**src/rtl/program_runner.sv**
```systemverilog
// Tiny program sequencer: loads a program, runs it one instruction per clock,
// emits out operands over a valid/ready port and records them in a small ring.
module program_runner #(
    parameter int MemoryElementWidth = 12,
    parameter int NProg              = 16,
    parameter int NOut               = 4,
    parameter int MaxSteps           = 64
) (
    input  logic                            clock,
    input  logic                            reset,
    input  logic                            run,
    input  logic                            load_valid,
    input  logic [$clog2(NProg)-1:0]        load_addr,
    input  logic [MemoryElementWidth+1:0]   load_data,
    input  logic [MemoryElementWidth-1:0]   expect0,
    output logic                            out_valid,
    input  logic                            out_ready,
    output logic [MemoryElementWidth-1:0]   out_data,
    output logic [31:0]                     steps,
    output logic                            finished,
    output logic                            success,
    output logic                            timeout
);
    localparam int W  = MemoryElementWidth;
    localparam int AW = $clog2(NProg);
    localparam int PW = (NOut > 1) ? $clog2(NOut) : 1;

    localparam logic [1:0] IDLE  = 2'd0;
    localparam logic [1:0] RUN   = 2'd1;
    localparam logic [1:0] STALL = 2'd2;
    localparam logic [1:0] DONE  = 2'd3;

    localparam logic [1:0] OP_LABEL = 2'd0;
    localparam logic [1:0] OP_JMP   = 2'd1;
    localparam logic [1:0] OP_OUT   = 2'd2;
    localparam logic [1:0] OP_HALT  = 2'd3;

    logic [1:0]    state;
    logic [AW-1:0] ip;
    logic [PW-1:0] pos;
    logic [W+1:0]  prog    [NProg];
    logic [W-1:0]  out_mem [NOut];

    logic [1:0]    opcode;
    logic [W-1:0]  operand;
    logic          accept;
    logic          normal_end;
    logic          hit_limit;
    logic [31:0]   steps_exec;
    logic [W-1:0]  mem0_next;
    logic [PW-1:0] pos_next;

    always_comb begin
        opcode     = prog[ip][W+1:W];
        operand    = prog[ip][W-1:0];
        // ip and prog are frozen during STALL, so the stalled word is still prog[ip].
        out_valid  = (state == RUN && opcode == OP_OUT) || state == STALL;
        out_data   = out_valid ? operand : '0;
        accept     = out_valid && out_ready;
        normal_end = (opcode == OP_HALT) ||
                     (opcode != OP_JMP && ip == AW'(NProg - 1));
        steps_exec = (state == RUN) ? steps + 32'd1 : steps;
        hit_limit  = (steps_exec == 32'(MaxSteps));
        mem0_next  = (accept && pos == '0) ? operand : out_mem[0];
        pos_next   = (pos == PW'(NOut - 1)) ? '0 : pos + PW'(1);
    end

    // NOTE: program memory is deliberately kept out of the reset branch; its
    // contents are don't-care after reset, and resetting it would prevent RAM inference.
    always_ff @(posedge clock) begin
        if (!reset && state == IDLE && load_valid)
            prog[load_addr] <= load_data;
    end

    // NOTE: all state below uses non-blocking assignments so every register
    // samples the same pre-edge values.
    always_ff @(posedge clock) begin
        if (reset) begin
            state    <= IDLE;
            ip       <= '0;
            pos      <= '0;
            steps    <= '0;
            finished <= 1'b0;
            success  <= 1'b0;
            timeout  <= 1'b0;
            for (int i = 0; i < NOut; i++) out_mem[i] <= '0;
        end else begin
            case (state)
                IDLE, DONE: begin
                    if (run) begin
                        state    <= RUN;
                        ip       <= '0;
                        pos      <= '0;
                        steps    <= '0;
                        finished <= 1'b0;
                        success  <= 1'b0;
                        timeout  <= 1'b0;
                        for (int i = 0; i < NOut; i++) out_mem[i] <= '0;
                    end
                end
                default: begin
                    steps <= steps_exec;
                    if (accept) begin
                        out_mem[pos] <= operand;
                        pos          <= pos_next;
                    end
                    if (out_valid && !out_ready) begin
                        state <= STALL;
                    end else if (normal_end) begin
                        state    <= DONE;
                        finished <= 1'b1;
                        success  <= (mem0_next == expect0);
                    end else if (hit_limit) begin
                        state    <= DONE;
                        finished <= 1'b1;
                        timeout  <= 1'b1;
                    end else begin
                        state <= RUN;
                        ip    <= (opcode == OP_JMP) ? operand[AW-1:0] : ip + AW'(1);
                    end
                end
            endcase
        end
    end
endmodule

```
**config.mk**
```make
export PLATFORM = asap7
export DESIGN_NAME = program_runner
export DESIGN_NICKNAME = d
export VERILOG_FILES = /design/src/rtl/program_runner.sv
export SDC_FILE = /design/constraint.sdc
export NUM_CORES = 1
export LEC_CHECK = 0
export BUFFER_PORTS_ARGS = -buffer_cell BUFx3_ASAP7_75t_R
export CAP_MARGIN = 5
export CELL_PAD_IN_SITES_DETAIL_PLACEMENT = 1
export CELL_PAD_IN_SITES_GLOBAL_PLACEMENT = 2
export CORE_MARGIN = 1
export CORE_UTILIZATION = 35
export CORNER = BC
export DETAILED_ROUTE_END_ITERATION = 12
export HOLD_SLACK_MARGIN = 6.0
export PLACE_DENSITY_LB_ADDON = 0.1
export SYNTH_ARGS = -nofsm -noshare
export SYNTH_HDL_FRONTEND = slang
export SYNTH_SLANG_ARGS = --single-unit
```
**constraint.sdc**
```tcl
# times in ps, capacitances in fF
create_clock -name clock -period 445 [get_ports clock]
set_clock_uncertainty 20 [all_clocks]
set_input_delay 22.25 -clock clock [delete_from_list [all_inputs] [get_ports clock]]
set_output_delay 22.25 -clock clock [all_outputs]
set_load 0.5 [all_outputs]
```
==> flow_metrics.env, run 1 <==
export IMPL_end_kind="flip-flop"
export IMPL_clkLatencyLatePin_ps=70
export IMPL_arrival_ps=474
export IMPL_synth_async_reset_ratio_pct=0
export IMPL_status="finished, final reports clean"
export IMPL_finalHoldViolCount=0
export IMPL_rows=91
export IMPL_slew_viol_final=0
export IMPL_maxCapViolCount=0
export IMPL_leakage_nw=149
export IMPL_synth_area_top_cells="DFFHQNx1 39%, AO21x1 11%, NOR2x1 11%"
export IMPL_core_area_um2=605
export IMPL_max_stage_delay_ps=59
export IMPL_yosys_area_top_type_share_pct=38.8
export IMPL_avgRoutedWirePerCell_um=2.66
export IMPL_cts_setup_buffers=0
export IMPL_cts_max_path_buffers=3
export IMPL_num_io_pins=83
export IMPL_synth_area_um2=213
export IMPL_final_cells=2041
export IMPL_grt_pass1_wl_mm=8.09
export IMPL_fill_cells=3640
export IMPL_tightest_slew_ps=141
export IMPL_drc=0
export IMPL_synth_ff_type="DFFHQNx1"
export IMPL_cts_root_buf="BUFx8"
export IMPL_clk_pin_slew_worst_paths_ps=15
export IMPL_htree_levels=1
export IMPL_diodes=0
export IMPL_cpMaxStageDelayCell="DFFHQNx3"
export IMPL_path_delay_family="buffers and inverters"
export IMPL_final_util_pct=38.5
export IMPL_layout_common_cells="282 x DFFHQNx1, 275 x AO21x1, 256 x NOR2x1, 155 x INVx1, 135 x NAND2x1"
export IMPL_grt_pass1_vias=14143
export IMPL_routed_via_density=7.39
export IMPL_layout_drive_gt1_share_pct=27.6
export IMPL_synth_nets=1782
export IMPL_dr_pass1_iters=4
export IMPL_grt_max_degree=60
export IMPL_multi_input_area_um2=113
export IMPL_power_density_mw_per_mm2=20800
export IMPL_startpoint_type="flip-flop"
export IMPL_cts_tree="done"
export IMPL_die_w_um=26.7
export IMPL_min_delay_start="load_data[3]"
export IMPL_path_class="reg2reg"
export IMPL_dr_total_vias=15088
export IMPL_netlist_instances=1747
export IMPL_crit_buf_inv=6
export IMPL_finalSetupViolations=0
export IMPL_dp_cells=1899
export IMPL_setup_tns_ps=0
export IMPL_hold_class="in2reg"
export IMPL_fin_ws_ps=9.52
export IMPL_routed_wl_mm=5.43
export IMPL_cts_inserted_buffers=18
export IMPL_syn_avg_cell_area_um2=0.122
export IMPL_synth_distinct_cells=37
export IMPL_vdd_drop_max_uv=4600
export IMPL_detail_route_antenna_nets=0
export IMPL_io_buffers=82
export IMPL_rsz0062_at_grt="false"
export IMPL_fin_crit_sh_pct=97.9
export IMPL_ys_warn_count=1
export IMPL_regArea_um2=82.6
export IMPL_final_common_cell="DFFHQNx1"
export IMPL_clock_sinks=283
export IMPL_synth_seq_cells=283
export IMPL_nets=1882
export IMPL_grtUsageTotal_pct=9.07
export IMPL_die_h_um=26.7
export IMPL_crit_top_cell="BUFx2"
export IMPL_timing_fmax_ghz=2.30
export IMPL_place_hpwl_mm=3.45
export IMPL_post_place_ws_ps=38.8
export IMPL_yosys_area_top_type="DFFHQNx1"
export IMPL_cp_max_fo=57
export IMPL_initial_utilization_pct=35.2
export IMPL_path_cells="BUFx6f, BUFx24, NAND2x1, OA211x2, OR3x1, AND3x1, NOR2x2, OA211x2, AOI21x1, XNOR2x2, AND4x1, BUFx2, AO31x2, BUFx2, BUFx2, BUFx2"
export IMPL_drt_iter0_drc=244
export IMPL_ys_seq_area_share_pct=38.8
export IMPL_period_needed_ps=435
export IMPL_grt_overflow_total=0
export IMPL_area_growth_pct=9.46
export IMPL_worstPathRequired_ps=484
export IMPL_die_area_um2=711
export IMPL_slew_headroom_pct=56.0
export IMPL_gp_congestion=0.560
[metrics by stage]
step	total power, mW	hold slack (ps)	instance area [um^2]
after floorplan	3.75	5.83	213
after global placement	4.06	16.3	218
after detailed placement	4.07	16.4	218
after CTS	4.88	6.77	233
after global routing	5.03	9.11	233
final	4.85	9.95	233
[repair_timing]
action	4_1_cts	5_1_grt
hold endpoints to repair	268	0
hold buffers	110	0
gates resized for setup	0	3
setup endpoints to repair	0	6
[sequential cells by signal, indices dropped and copies added (netlist names), named ones only]
register and cells:
ip 4, steps 32, prog 224, finished 1, out_mem 12, pos 2
timeout 1, success 1, state 2
[tightest hold or removal path, cell delays in order]
cell and delay [ps]:
BUFx2 10, BUFx2 12, BUFx2 12, BUFx3 11, BUFx2 23, AO21x1 20
[synth_stat cells, types with 2 or more instances]
| master | instances |
|---|---|
| DFFHQNx1 | 283 |
| AO21x1 | 276 |
| NOR2x1 | 257 |
| INVx1 | 155 |
| NAND2x1 | 135 |
| BUFx2 | 131 |
| OA211x2 | 116 |
| OR3x1 | 80 |
| AND2x2 | 43 |
| AND3x1 | 42 |
| OA21x2 | 41 |
| AOI21x1 | 25 |
| OR2x2 | 24 |
| OR4x1 | 22 |
| XNOR2x2 | 21 |
| OAI21x1 | 17 |
| AND4x1 | 10 |
| OR5x1 | 10 |
| AO221x1 | 7 |
| BUFx3 | 7 |
| AO22x1 | 6 |
| XOR2x2 | 6 |
| NOR3x1 | 5 |
| OAI22x1 | 5 |
| AND5x1 | 3 |
| AOI211x1 | 3 |
| BUFx6f | 3 |
| AO211x2 | 2 |
| AO32x1 | 2 |
| AOI22x1 | 2 |
| NAND3x1 | 2 |
[power breakdown]
part	internal [mW]	switching, mW	total [mW]
Sequential	1.61	0.285	1.89
Clock	0.404	0.362	0.766
Combinational	1.17	1.02	2.19
Total	3.18	1.67	4.85
[final timing paths]
kind,slack [ps],cells after the start,to
setup / recovery,10,16,success
hold / removal,10,6,prog[7][3]
setup reg to reg,10,16,success
hold reg to reg,26,2,out_mem[0][11]
[cells by family (layout without fill, tap and decap cells)]
| logic type | after synthesis | count (layout) | synth area share [%] |
|---|---|---|---|
| AOI/OAI and AO/OA | 506 | 506 | 24.2 |
| xor gates and xnor gates | 28 | 28 | 2.12 |
| adders and majority gates | 1 | 1 | 0.0616 |
| buffers and inverters | 296 | 408 | 8.16 |
| DFF | 283 | 283 | 38.8 |
| and+or+nand+nor | 633 | 633 | 26.6 |
[cell type report]
type                            instances  share of cell area (%)
Multi-Input combinational cell       1168                    48.5
Timing Repair Buffer                  221                    7.85
Clock inverter                          2                   0.194
Clock buffer                           30                    2.83
Sequential cell                       283                    35.4
Inverter                              155                    2.91
Tap cell                              182                    2.28
[routing by layer]
metal	part of all wire, %	track usage (%)	vias to the layer above	wire length (um)
M6	0	0	0	0
M4	4.1	1.30	87	223
M7	0	0	-	0
M1	-	-	6050	-
M3	49	19.1	441	2650
M5	1.9	1.13	0	105
M2	45	22.3	8510	2450
Power figures use the tool's default switching activity.
==> run 2, diff against run 1 <==
==> constraint.sdc (replaced) <==
# times in ps, capacitances in fF
create_clock -name clock -period 360 [get_ports clock]
set_clock_uncertainty 20 [all_clocks]
set_input_delay 18 -clock clock [delete_from_list [all_inputs] [get_ports clock]]
set_output_delay 18 -clock clock [all_outputs]
set_load 0.5 [all_outputs]
==> flow_metrics.env, run 2 (synthesized netlist as in run 1, its figures left out) <==
export IMPL_status="complete, but fails checks"
export IMPL_failed_checks="negative setup slack"
export IMPL_num_io_pins=83
export IMPL_nets=2004
export IMPL_grt_pass1_vias=14843
export IMPL_timing_fmax_ghz=2.61
export IMPL_clock_sinks=283
export IMPL_use_m3_pct=20.2
export IMPL_grt_overflow_total=0
export IMPL_area_growth_pct=14.9
export IMPL_busiest_layer="M2"
export IMPL_cts_tree="done"
export IMPL_routed_wl_mm=5.72
export IMPL_place_hpwl_mm=3.65
export IMPL_clk_pin_slew_worst_paths_ps=17
export IMPL_path_cells="INVx1, OA211x2, OR3x1, AO21x2, AO221x1, BUFx6f, NAND2x2, BUFx6f, OA21x2, BUFx3"
export IMPL_drt_iter0_drc=324
export IMPL_path_class="reg2out"
export IMPL_hold_class="in2reg"
export IMPL_worstPathRequired_ps=322
export IMPL_slew_viol_final=0
export IMPL_gr_usage_m4_pct=1.78
export IMPL_dr_total_vias=15933
export IMPL_end_kind="output port"
export IMPL_final_common_cell="DFFHQNx1"
export IMPL_cts_inserted_buffers=18
export IMPL_crit_buf_inv=4
export IMPL_diodes=0
export IMPL_max_stage_delay_ps=46
export IMPL_placed_area_um2=225
export IMPL_grt_max_degree=53
export IMPL_die_w_um=26.7
export IMPL_rsz0062_at_grt="true"
export IMPL_fin_crit_sh_pct=106
export IMPL_largestRegisters="prog x224, steps x32, out_mem x12"
export IMPL_crit_top_cell="BUFx6f"
export IMPL_cts_max_path_buffers=3
export IMPL_initial_utilization_pct=35.2
export IMPL_fin_ws_ps=-22.9
export IMPL_vdd_drop_max_uv=6440
export IMPL_m2_usage_pct=23.1
export IMPL_detail_route_antenna_nets=0
export IMPL_arrival_ps=345
export IMPL_grt_pass1_wl_mm=8.54
export IMPL_power_density_mw_per_mm2=25600
export IMPL_gp_congestion=0.559
export IMPL_clkLatencyLatePin_ps=71
export IMPL_period_needed_ps=383
export IMPL_core_area_um2=605
export IMPL_layout_drive_gt1_share_pct=32.4
export IMPL_routed_via_density=7.37
export IMPL_finalHoldViolCount=0
export IMPL_die_area_um2=711
export IMPL_post_place_ws_ps=7.57
export IMPL_startpoint_type="flip-flop"
export IMPL_htree_levels=1
export IMPL_rows=91
export IMPL_path_delay_family="compound AO/OA/AOI/OAI gates"
export IMPL_cp_max_fo=8
export IMPL_io_buffers=82
export IMPL_avgRoutedWirePerCell_um=2.65
export IMPL_final_cell_area_um2=245
export IMPL_power_mw=6.26
export IMPL_drc=0
export IMPL_layout_common_cells="282 x DFFHQNx1, 272 x AO21x1, 257 x NOR2x1, 172 x BUFx3, 155 x INVx1"
export IMPL_die_h_um=26.7
export IMPL_fill_cells=3727
export IMPL_finalSetupViolations=14
export IMPL_grtUsageTotal_pct=9.58
export IMPL_slew_headroom_pct=60.4
export IMPL_max_flop_register="prog"
export IMPL_leakage_nw=163
export IMPL_cpMaxStageDelayCell="DFFHQNx1"
export IMPL_tightest_slew_ps=127
export IMPL_dr_pass1_iters=5
export IMPL_cts_root_buf="BUFx8"
export IMPL_maxCapViolCount=0
export IMPL_largest_reg_flops=224
[run 2: worst paths after layout]
path,startpoint,end,slack (ps),cells after the start
worst max-delay path,flip-flop,out_data[0],-23,10
worst min-delay path,load_data[7],prog[6][7],9,6
worst max register to register,flip-flop,success,-4,13
worst min register to register,timeout,timeout,17,1
[run 2: metrics by stage]
step                      instances  TNS [ps]  hold slack (ps)  utilization, %
after global routing           2161      -401             7.59            40.4
after CTS                      2161      -240             6.28            40.4
after detailed placement       1977         0             16.7            37.2
after floorplan                1747     -22.1             1.58               -
final                          2161      -253             9.47            40.4
after global placement         1977         0             17.4            37.2
[run 2: layer usage]
| metal | vias up | routed length, um |
|---|---|---|
| M4 | 79 | 290 |
| M2 | 9058 | 2520 |
| M1 | 6292 | - |
| M3 | 504 | 2800 |
| M6 | 0 | 0 |
| M5 | 0 | 104 |
| M7 | - | 0 |
[run 2: repair_timing]
action / in CTS / in global routing
hold buffers: 148 / 0
gates resized for setup: 12 / 7
gates cloned: 1 / 0
pin swaps: 13 / 7
setup buffers: 6 / 0
endpoints found under the setup margin: 13 / 18
hold endpoints to repair: 281 / 0
[run 2: worst reg2reg max path, stage by stage (launching register included)]
cell,delay [ps]
DFFHQNx3,56
BUFx3,20
BUFx6f,14
BUFx6f,22
NAND2x1,38
OA211x2,21
OR3x1,13
AND3x1,21
NOR2x1,13
OA211x2,27
AO21x1,17
XOR2x2,24
AND5x1,31
AO31x2,18
[run 2: final cells by class]
type / instances / area [um^2] / share of cell area [%]
clock inverter: 4 / 0.875 / 0.358
multi-input combinational: 1168 / 113 / 46.3
tap: 182 / 5.31 / 2.17
clock buffer: 26 / 6.40 / 2.62
sequential: 283 / 82.6 / 33.8
inverter: 155 / 6.78 / 2.77
timing repair buffer: 343 / 29.3 / 12.0
[run 2: report_power, final]
part           leakage [nW]  switching, mW  internal, mW
registers              41.5          0.349          1.99
logic                   115           1.33          1.64
clock network          6.68          0.455         0.504
total                   163           2.13          4.13
==> run 3, diff against run 2 <==
--- a/config.mk
+++ b/config.mk
@@ -5,7 +5,6 @@
 export SDC_FILE = /design/constraint.sdc
 export NUM_CORES = 1
 export LEC_CHECK = 0
-export BUFFER_PORTS_ARGS = -buffer_cell BUFx3_ASAP7_75t_R
 export CAP_MARGIN = 5
 export CELL_PAD_IN_SITES_DETAIL_PLACEMENT = 1
 export CELL_PAD_IN_SITES_GLOBAL_PLACEMENT = 2
@@ -13,6 +12,8 @@
 export CORE_UTILIZATION = 35
 export CORNER = BC
 export DETAILED_ROUTE_END_ITERATION = 12
+export DONT_BUFFER_PORTS = 1
+export GPL_TIMING_DRIVEN = 0
 export HOLD_SLACK_MARGIN = 6.0
 export PLACE_DENSITY_LB_ADDON = 0.1
 export SYNTH_ARGS = -nofsm -noshare
==> flow_metrics.env, run 3 (synthesized netlist as in run 1, its figures left out) <==
export IMPL_status="complete, but fails checks"
export IMPL_failed_checks="negative setup slack"
export IMPL_clkLatencyLatePin_ps=69
export IMPL_leakage_nw=167
export IMPL_layout_common_cells="310 x BUFx2, 280 x DFFHQNx1, 269 x AO21x1, 255 x NOR2x1, 150 x INVx1"
export IMPL_cp_max_fo=6
export IMPL_avgRoutedWirePerCell_um=2.96
export IMPL_largestRegisters="prog x224, steps x32, out_mem x12"
export IMPL_finalSetupViolations=12
export IMPL_die_area_um2=711
export IMPL_clock_sinks=283
export IMPL_ff2ff_setup_slack_ps=-11
export IMPL_grt_pass1_wl_mm=9.31
export IMPL_rows=91
export IMPL_r2r_start="steps[6]"
export IMPL_final_common_cell="BUFx2"
export IMPL_timing_fmax_ghz=2.69
export IMPL_cts_inserted_buffers=18
export IMPL_whs_endpoint="prog[7][13]"
export IMPL_drc=0
export IMPL_placed_area_um2=218
export IMPL_vdd_drop_max_uv=5200
export IMPL_core_area_um2=605
export IMPL_fill_cells=3874
export IMPL_max_flop_register="prog"
export IMPL_grt_overflow_total=0
export IMPL_arrival_ps=408
export IMPL_end_kind="flip-flop"
export IMPL_drt_iter0_drc=223
export IMPL_largest_reg_flops=224
export IMPL_gp_congestion=0.576
export IMPL_final_cells=2218
export IMPL_layout_drive_gt1_share_pct=35.2
export IMPL_rsz0062_at_grt="true"
export IMPL_crit_top_cell="OA21x2"
export IMPL_grt_pass1_vias=15502
export IMPL_hold_ws_ps=10.0
export IMPL_cts_root_buf="BUFx8"
export IMPL_diodes=0
export IMPL_worstPathRequired_ps=397
export IMPL_initial_utilization_pct=35.2
export IMPL_die_w_um=26.7
export IMPL_cp_startpoint="steps[6]"
export IMPL_holdPathStages=6
export IMPL_fin_ws_ps=-11.3
export IMPL_power_density_mw_per_mm2=26000
export IMPL_detail_route_antenna_nets=0
export IMPL_path_class="reg2reg"
export IMPL_period_needed_ps=371
export IMPL_dr_total_vias=16651
export IMPL_routed_via_density=7.51
export IMPL_cpMaxStageDelayCell="OR5x1"
export IMPL_cts_tree="done"
export IMPL_clk_pin_slew_worst_paths_ps=14
export IMPL_post_place_ws_ps=-44.4
export IMPL_place_hpwl_mm=4.63
export IMPL_die_h_um=26.7
export IMPL_max_stage_delay_ps=39
export IMPL_r2r_end="ip[3]"
export IMPL_routed_wl_mm=6.56
export IMPL_slew_viol_final=0
export IMPL_tightest_slew_ps=68.7
export IMPL_slew_headroom_pct=78.5
export IMPL_area_growth_pct=17.0
export IMPL_num_io_pins=83
export IMPL_nets=2062
export IMPL_grtUsageTotal_pct=10.8
export IMPL_startpoint_type="flip-flop"
export IMPL_min_delay_start="load_addr[1]"
export IMPL_path_cells="BUFx3, OR5x1, OR4x1, BUFx3, OR3x2, XNOR2x2, OR3x1, OR5x1, OA21x2, OA21x2, BUFx6f, NOR2x1, OA21x2"
export IMPL_htree_levels=1
export IMPL_io_buffers=0
export IMPL_fin_crit_sh_pct=103
export IMPL_grt_max_degree=23
export IMPL_worstRegToRegCells=13
export IMPL_hold_class="in2reg"
export IMPL_dr_pass1_iters=4
export IMPL_final_cell_area_um2=249
export IMPL_cts_max_path_buffers=3
export IMPL_setup_tns_ps=-78.3
export IMPL_dp_cells=1929
export IMPL_finalHoldViolCount=0
export IMPL_maxCapViolCount=0
run 3: cell count changes in the layout (fill, tap and decap cells not counted), sizes merged:
cell | before | now
INV | 157 | 158
CKINVDC | 2 | 0
BUF | 369 | 427
run 3: where the power goes:
part | internal [mW] | leakage (nW) | switching (mW) | total (mW)
clock network | 0.546 | 7.09 | 0.456 | 1.00
registers | 1.99 | 41.6 | 0.344 | 2.33
logic | 1.68 | 118 | 1.45 | 3.13
total | 4.22 | 167 | 2.25 | 6.46
run 3: how the worst max path moves through the flow:
| stage | cells after the start | slack, ps | end |
|---|---|---|---|
| 2_1_floorplan | 13 | -11 | flip-flop |
| 3_3_place_gp | 13 | -43 | flip-flop |
| 3_5_place_dp | 13 | -44 | ip[0] |
| 4_1_cts | 13 | -17 | ip[2] |
| 5_1_grt | 11 | -15 | ip[2] |
| 6_report | 13 | -11 | ip[3] |
run 3: what timing repair did:
action / CTS / global route
pin swaps: 13 / 30
gates resized for setup: 64 / 63
gates cloned: 1 / 4
endpoints found under the setup margin: 23 / 22
hold buffers: 210 / 0
setup buffers: 24 / 28
endpoints found under the hold margin: 283 / 0
run 3: metal layers:
layer	wire length (um)	vias up	track usage, %
M2	2610	9622	23.6
M1	-	6406	-
M4	288	95	1.45
M7	0	-	0
M5	107	0	1.34
M6	0	0	0
M3	3550	528	25.3
run 3: area by class of cell:
type / count / area [um^2] / share of cell area (%)
clock buffer: 26 / 6.98 / 2.80
clock inverter: 3 / 0.262 / 0.105
timing repair buffer: 267 / 20.7 / 8.31
inverter: 155 / 6.87 / 2.76
multi-input combinational: 1168 / 114 / 45.8
tap: 182 / 5.31 / 2.13
sequential: 283 / 82.6 / 33.2
buffer: 134 / 12.3 / 4.95
run 3: metrics by stage:
step,power [mW],util (%)
global route,6.67,41.2
floorplan,4.64,-
CTS,6.29,40.4
finish,6.46,41.2
global placement,5.06,36.1
detailed placement,5.07,36.1
run 3: critical path, delay by kind of cell, from the launching register on:
family | cells | cell delay [ps]
buf+inv | 3 | 54
flops | 1 | 35
xor+xnor | 1 | 21
compound gates | 3 | 64
simple gates | 6 | 161
